==> src/rtl/phi2_bus_sequencer.sv <==
// Cycle-level bus sequencer for the 65C02: four fclk phases per phi2 period, CPU
// startup reset hold, RDY wait-state insertion and phi1/phi2 memory time-sharing.
module phi2_bus_sequencer #(
  parameter int unsigned RESET_HOLD  = 8,
  parameter int unsigned WAIT_STATES = 2
) (
  input  logic       clk,
  input  logic       reset,
  input  logic       clock_running,
  output logic [1:0] phase,
  output logic       phi2_rise_stb,
  output logic       phi2_fall_stb,
  output logic       cpu_resb,
  output logic       cpu_rdy,
  input  logic       cpu_addr_valid,
  input  logic       slow_sel,
  input  logic       dma_req,
  output logic       dma_gnt,
  output logic       mem_owner,
  output logic       mem_en
);

  localparam int unsigned HOLD_W = 8;
  localparam int unsigned WAIT_W = 4;

  localparam logic [1:0] ST_IDLE = 2'd0;
  localparam logic [1:0] ST_HOLD = 2'd1;
  localparam logic [1:0] ST_RUN  = 2'd2;

  logic [1:0]        state, state_nxt;
  logic [1:0]        phase_nxt;
  logic [HOLD_W-1:0] hold_cnt, hold_nxt;
  logic [WAIT_W-1:0] wait_cnt, wait_nxt;
  logic              wait_pend, pend_nxt;
  logic              rise_nxt, fall_nxt, resb_nxt, rdy_nxt;
  logic              gnt_nxt, owner_nxt, en_nxt;

  // Next-state and next-output logic; every output is registered below.
  always_comb begin
    state_nxt = state;
    phase_nxt = phase;
    hold_nxt  = hold_cnt;
    wait_nxt  = wait_cnt;
    pend_nxt  = wait_pend;
    rise_nxt  = 1'b0;
    fall_nxt  = 1'b0;
    resb_nxt  = cpu_resb;
    rdy_nxt   = cpu_rdy;
    gnt_nxt   = dma_gnt;
    owner_nxt = mem_owner;
    en_nxt    = mem_en;

    if (state == ST_IDLE || !clock_running) begin
      // Parked: phase frozen, CPU held in reset, no memory traffic.
      phase_nxt = 2'd0;
      hold_nxt  = '0;
      wait_nxt  = '0;
      pend_nxt  = 1'b0;
      resb_nxt  = 1'b0;
      rdy_nxt   = 1'b1;
      gnt_nxt   = 1'b0;
      owner_nxt = 1'b0;
      en_nxt    = 1'b0;
      state_nxt = (state == ST_IDLE && clock_running) ? ST_HOLD : ST_IDLE;
    end else if (state == ST_HOLD) begin
      phase_nxt = phase + 2'd1;
      gnt_nxt   = 1'b0;
      owner_nxt = 1'b0;
      en_nxt    = 1'b0;
      if (phase == 2'd3) begin
        hold_nxt = hold_cnt + HOLD_W'(1);
        if (({1'b0, hold_cnt} + (HOLD_W + 1)'(1)) >= (HOLD_W + 1)'(RESET_HOLD)) begin
          state_nxt = ST_RUN;
          resb_nxt  = 1'b1;
        end
      end
    end else begin
      phase_nxt = phase + 2'd1;
      resb_nxt  = 1'b1;
      case (phase)
        2'd1: begin
          gnt_nxt   = 1'b0;
          owner_nxt = 1'b0;
          en_nxt    = cpu_addr_valid;
        end
        2'd2: begin
          en_nxt = cpu_addr_valid;
          if (WAIT_STATES != 0 && wait_cnt == '0 && cpu_addr_valid && slow_sel)
            pend_nxt = 1'b1;
        end
        2'd3: begin
          // phi1 slot of the next cycle goes to DMA if it asked now.
          gnt_nxt   = dma_req;
          owner_nxt = dma_req;
          en_nxt    = dma_req;
          if (wait_pend) begin
            pend_nxt = 1'b0;
            rdy_nxt  = 1'b0;
            wait_nxt = WAIT_W'(WAIT_STATES);
          end else if (wait_cnt != '0) begin
            wait_nxt = wait_cnt - WAIT_W'(1);
            if (wait_cnt == WAIT_W'(1))
              rdy_nxt = 1'b1;
          end
        end
        default: ;
      endcase
    end

    if (state_nxt != ST_IDLE) begin
      rise_nxt = (phase_nxt == 2'd2);
      fall_nxt = (phase_nxt == 2'd0);
    end
  end

  always_ff @(posedge clk) begin
    if (reset) begin
      state         <= ST_IDLE;
      phase         <= 2'd0;
      hold_cnt      <= '0;
      wait_cnt      <= '0;
      wait_pend     <= 1'b0;
      phi2_rise_stb <= 1'b0;
      phi2_fall_stb <= 1'b0;
      cpu_resb      <= 1'b0;
      cpu_rdy       <= 1'b1;
      dma_gnt       <= 1'b0;
      mem_owner     <= 1'b0;
      mem_en        <= 1'b0;
    end else begin
      state         <= state_nxt;
      phase         <= phase_nxt;
      hold_cnt      <= hold_nxt;
      wait_cnt      <= wait_nxt;
      wait_pend     <= pend_nxt;
      phi2_rise_stb <= rise_nxt;
      phi2_fall_stb <= fall_nxt;
      cpu_resb      <= resb_nxt;
      cpu_rdy       <= rdy_nxt;
      dma_gnt       <= gnt_nxt;
      mem_owner     <= owner_nxt;
      mem_en        <= en_nxt;
    end
  end

endmodule

==> config.mk <==
export PLATFORM = ihp-sg13g2
export DESIGN_NAME = phi2_bus_sequencer
export DESIGN_NICKNAME = d
export VERILOG_FILES = /design/src/rtl/phi2_bus_sequencer.sv
export SDC_FILE = /design/constraint.sdc
export NUM_CORES = 1
export LEC_CHECK = 0
export BUFFER_PORTS_ARGS = -buffer_cell sg13g2_buf_2
export CELL_PAD_IN_SITES_DETAIL_PLACEMENT = 0
export CELL_PAD_IN_SITES_GLOBAL_PLACEMENT = 1
export CORE_MARGIN = 25
export CORE_UTILIZATION = 30
export DETAILED_ROUTE_END_ITERATION = 8
export HOLD_SLACK_MARGIN = 0.1
export PLACE_DENSITY_LB_ADDON = 0.1
export SLEW_MARGIN = 20
export SYNTH_ARGS = -nofsm -noshare
export SYNTH_HDL_FRONTEND = slang
export SYNTH_SLANG_ARGS = --single-unit
==> constraint.sdc <==
create_clock -name clk -period 0.9 [get_ports clk]
set_input_delay 0.18 -clock clk [delete_from_list [all_inputs] [get_ports clk]]
set_output_delay 0.18 -clock clk [all_outputs]
set_load 0.02 [all_outputs]
==> results.txt <==
For the final database, setup skew stands at 0.00563 ns. The area overhead of the layout relative to synthesis is 26.6%. STA classifies the critical path startpoint as a register.

The number of nets still failing antenna checks after routing came out at 0. The leakage dissipation came out at between 200 and 300 nW. The height of the die came out at approximately 130 um.

The number of distinct library cells after synthesis is 28. The tap cell instance count came out at 0. The maximum number of pins on one net before global-route repair is 9. The arrival time of data at the critical path endpoint came out at approximately 1 ns. The total CTS buffers came out at 5.

The class of the tightest hold or removal check is input pin to register. The half-perimeter wire length of the detailed placement result came out at around 2700 um. The maximum ir drop on the vdd rail came out at between 3 and 4 mV. Of all nets on the critical path, the largest fanout is 4. The commonest cells after synthesis are dfrbpq_1, nor2_1, a21oi_1.

The area of the multi-input gates came out at about 850 sq um. Dividing total power by cell area gives a power density of between 700 and 800 nW/um^2. The port buffer count came out at 14. The global-route wire length before repair is 5570 um. The initial DRC count is 28. The total I/O pin count came out at 15. Using the TritonRoute via totals, the vias-per-cell ratio works out to 4.99. The flow ran to the end, but the final reports show violations. The total chip power is ~0.0019 W.

The peak clock frequency supported by timing came out at 1100 MHz. The total count of max-transition violations in the final report is 0. The share of layout cells above drive strength 1 is between 10% and 20%. Sequential elements use 54.6% of the synthesized area. Yosys instantiated no cell more often than dfrbpq_1. After synthesis, the cell types taking the most area are dfrbpq_1, nor2_1, a21oi_1, o21ai_1, nand2_1. The cell area after technology mapping is between 2000 and 2500 sq um.

The main flop type after synthesis is dfrbpq_1. The number of detailed-route iterations in the first pass came out at 4. In the post-route analysis, the smallest setup slack over all paths is -0.0120 ns. Setup repair after global routing could not meet its margin everywhere. The cell area after placement came out at approximately 2400 sq um. The checks that failed: negative setup slack. The final count of negative-setup-slack endpoints is 2. At the end of routability-driven placement, the weighted congestion stood at between 0.4 and 0.5. Across the whole layout, storage elements account for between 1000 and 1500 sq um. The number of warning messages in the yosys log is 1.

The floorplan core area came out at ~6500 sq um. The tightest slew margin relative to the limit is between 90% and 100%. For this run the aggregate overflow at the end of global routing stands at 0. The transition time at the pin with the least slew margin came out at between 0.15 and 0.2 ns.

Data on the critical path is required at its endpoint by ~1 ns. By startpoint and endpoint, the worst setup path is classified as register to register. The via count of the first global-routing pass came to between 900 and 1,000. The number of instances in the synthesized netlist is approximately 120. Across all layers, the routed design uses between 900 and 1,000 vias. Counting flops and latches in the post-synthesis netlist gives 23.

The total number of placement rows is 21. The depth of the CTS H-tree came out at 2. Of all cell types, the one taking the most synthesized area is dfrbpq_1. The number of nets in the finished design is about 190.

The remaining routing DRC violations came out at 0. The max-cap check violation count is 0. The average footprint of a synthesized cell is approximately 17 sq um. The utilization of the core after routing came out at between 40% and 50%. The filler cell count came out at approximately 430.

The critical path capture point type is a register. The clock insertion delay at the later pin of the skew report is around 0.19 ns. The die covers 17,700 sq um. TritonCTS built the clock tree. The tree is rooted in a buf_4. The initial antenna violation count came to 0.

The total routing usage reported by global routing came out at approximately 2.9%. The starting density of the core is 31.7%. The longest clock path from root to sink contains 2 buffers.

The die width came out at ~130 um. The minimum clock period after layout is about 0.91 ns. After synthesis, the largest area contributor takes up 54.6% of total cell area. The count of final hold-check violations is 0. The post-route clock period utilization is 101%.

The number of diodes came out at 0. The hold slack is roughly 0.18 ns. The finished cells cover about 2600 sq um.

The number of hold buffers added after CTS was 0. The number of max-fanout violations in the final report is 0. The number of sinks on the clock net came out at 23. For the final routed database, the setup TNS stands at -0.0147 ns. For this block, the routed nets add up to between 3000 and 4000 um of wire. Dividing the detail-routed wire length by the instance count gives roughly 19 um. After clock tree synthesis, the clock-pin slew on the worst setup and hold paths is 0.05 ns.
## sequential cells by signal, indices dropped and copies added (netlist names)
signal         cells
phi2_fall_stb      1
phase              2
cpu_resb           1
mem_en             1
wait_pend          1
state              2
cpu_rdy            1
hold_cnt           8
mem_owner          1
wait_cnt           4
phi2_rise_stb      1
## cell usage in the layout (no fill, tap or decap), drive strengths merged, types with 2 or more instances in the layout
master	n
or3	2
nor4	2
inv	8
a22oi	2
nand3	6
tiehi	23
nor2	16
buf	47
dfrbpq	23
nor2b	3
xor2	2
xnor2	4
o21ai	8
a21oi	11
nand2	9
nand4	3
nand2b	5
nor3	5
and3	2
## final timing paths
| kind | from | endpoint | slack (ns) | depth (start not counted) |
|---|---|---|---|---|
| max | hold_cnt[2]$_SDFFE_PP0P_ | hold_cnt[6]$_SDFFE_PP0P_ | -0.01 | 5 |
| min | dma_req | mem_owner$_SDFFE_PP0P_ | 0.18 | 3 |
| max reg2reg | hold_cnt[2]$_SDFFE_PP0P_ | hold_cnt[6]$_SDFFE_PP0P_ | -0.01 | 5 |
| min reg2reg | wait_cnt[3]$_SDFFE_PP0P_ | wait_cnt[3]$_SDFFE_PP0P_ | 0.31 | 1 |
## where the power goes
part	internal, W	switching [W]
clock	0.000233	0.000233
combinational	0.0000241	0.0000354
sequential	0.00138	0.00000290
total	0.00164	0.000272
## timing repair
| item | in CTS | in global routing |
|---|---|---|
| pin swaps | 2 | 3 |
| setup buffers | 3 | 2 |
| resized for setup | 4 | 5 |
| setup endpoints to repair | 13 | 19 |
## through the flow
step,instances,setup slack [ns]
6_report,186,-0.0120
5_1_grt,186,-0.0530
4_1_cts,184,-0.00256
3_5_place_dp,173,-0.0532
3_3_place_gp,173,-0.0444
2_1_floorplan,143,-0.0331
## cells by family after synthesis
logic type      count (synthesis)  share of synthesized area [%]
buf+inv                        12                           5.54
flops                          23                           54.6
xor+xnor                        6                           4.22
simple gates                   56                           24.3
mux                             1                          0.879
compound gates                 22                           10.1
other cells                     1                          0.352
## layout make-up
cell class | count | share of cell area [%]
flip-flops and latches | 23 | 43.4
multi-input cells | 85 | 32.3
tie cells | 23 | 6.38
repair buffers | 40 | 12.8
clock buffers | 7 | 3.33
inverters | 7 | 1.46
clock inverters | 1 | 0.208
## critical path, cell delays in order (launching register included)
cell	delay, ns
dfrbpq_2	0.19
nand3_1	0.10
or4_1	0.24
buf_1	0.10
o21ai_1	0.10
a21oi_1	0.07
## per-layer routing
layer,wire length (um),vias to the layer above,GRT usage (%)
Metal1,-,534,-
Metal2,1970,387,7.05
Metal3,1540,8,4.76
Metal4,23,0,0
Metal5,0,-,0
(Power assumes the default switching activity.)
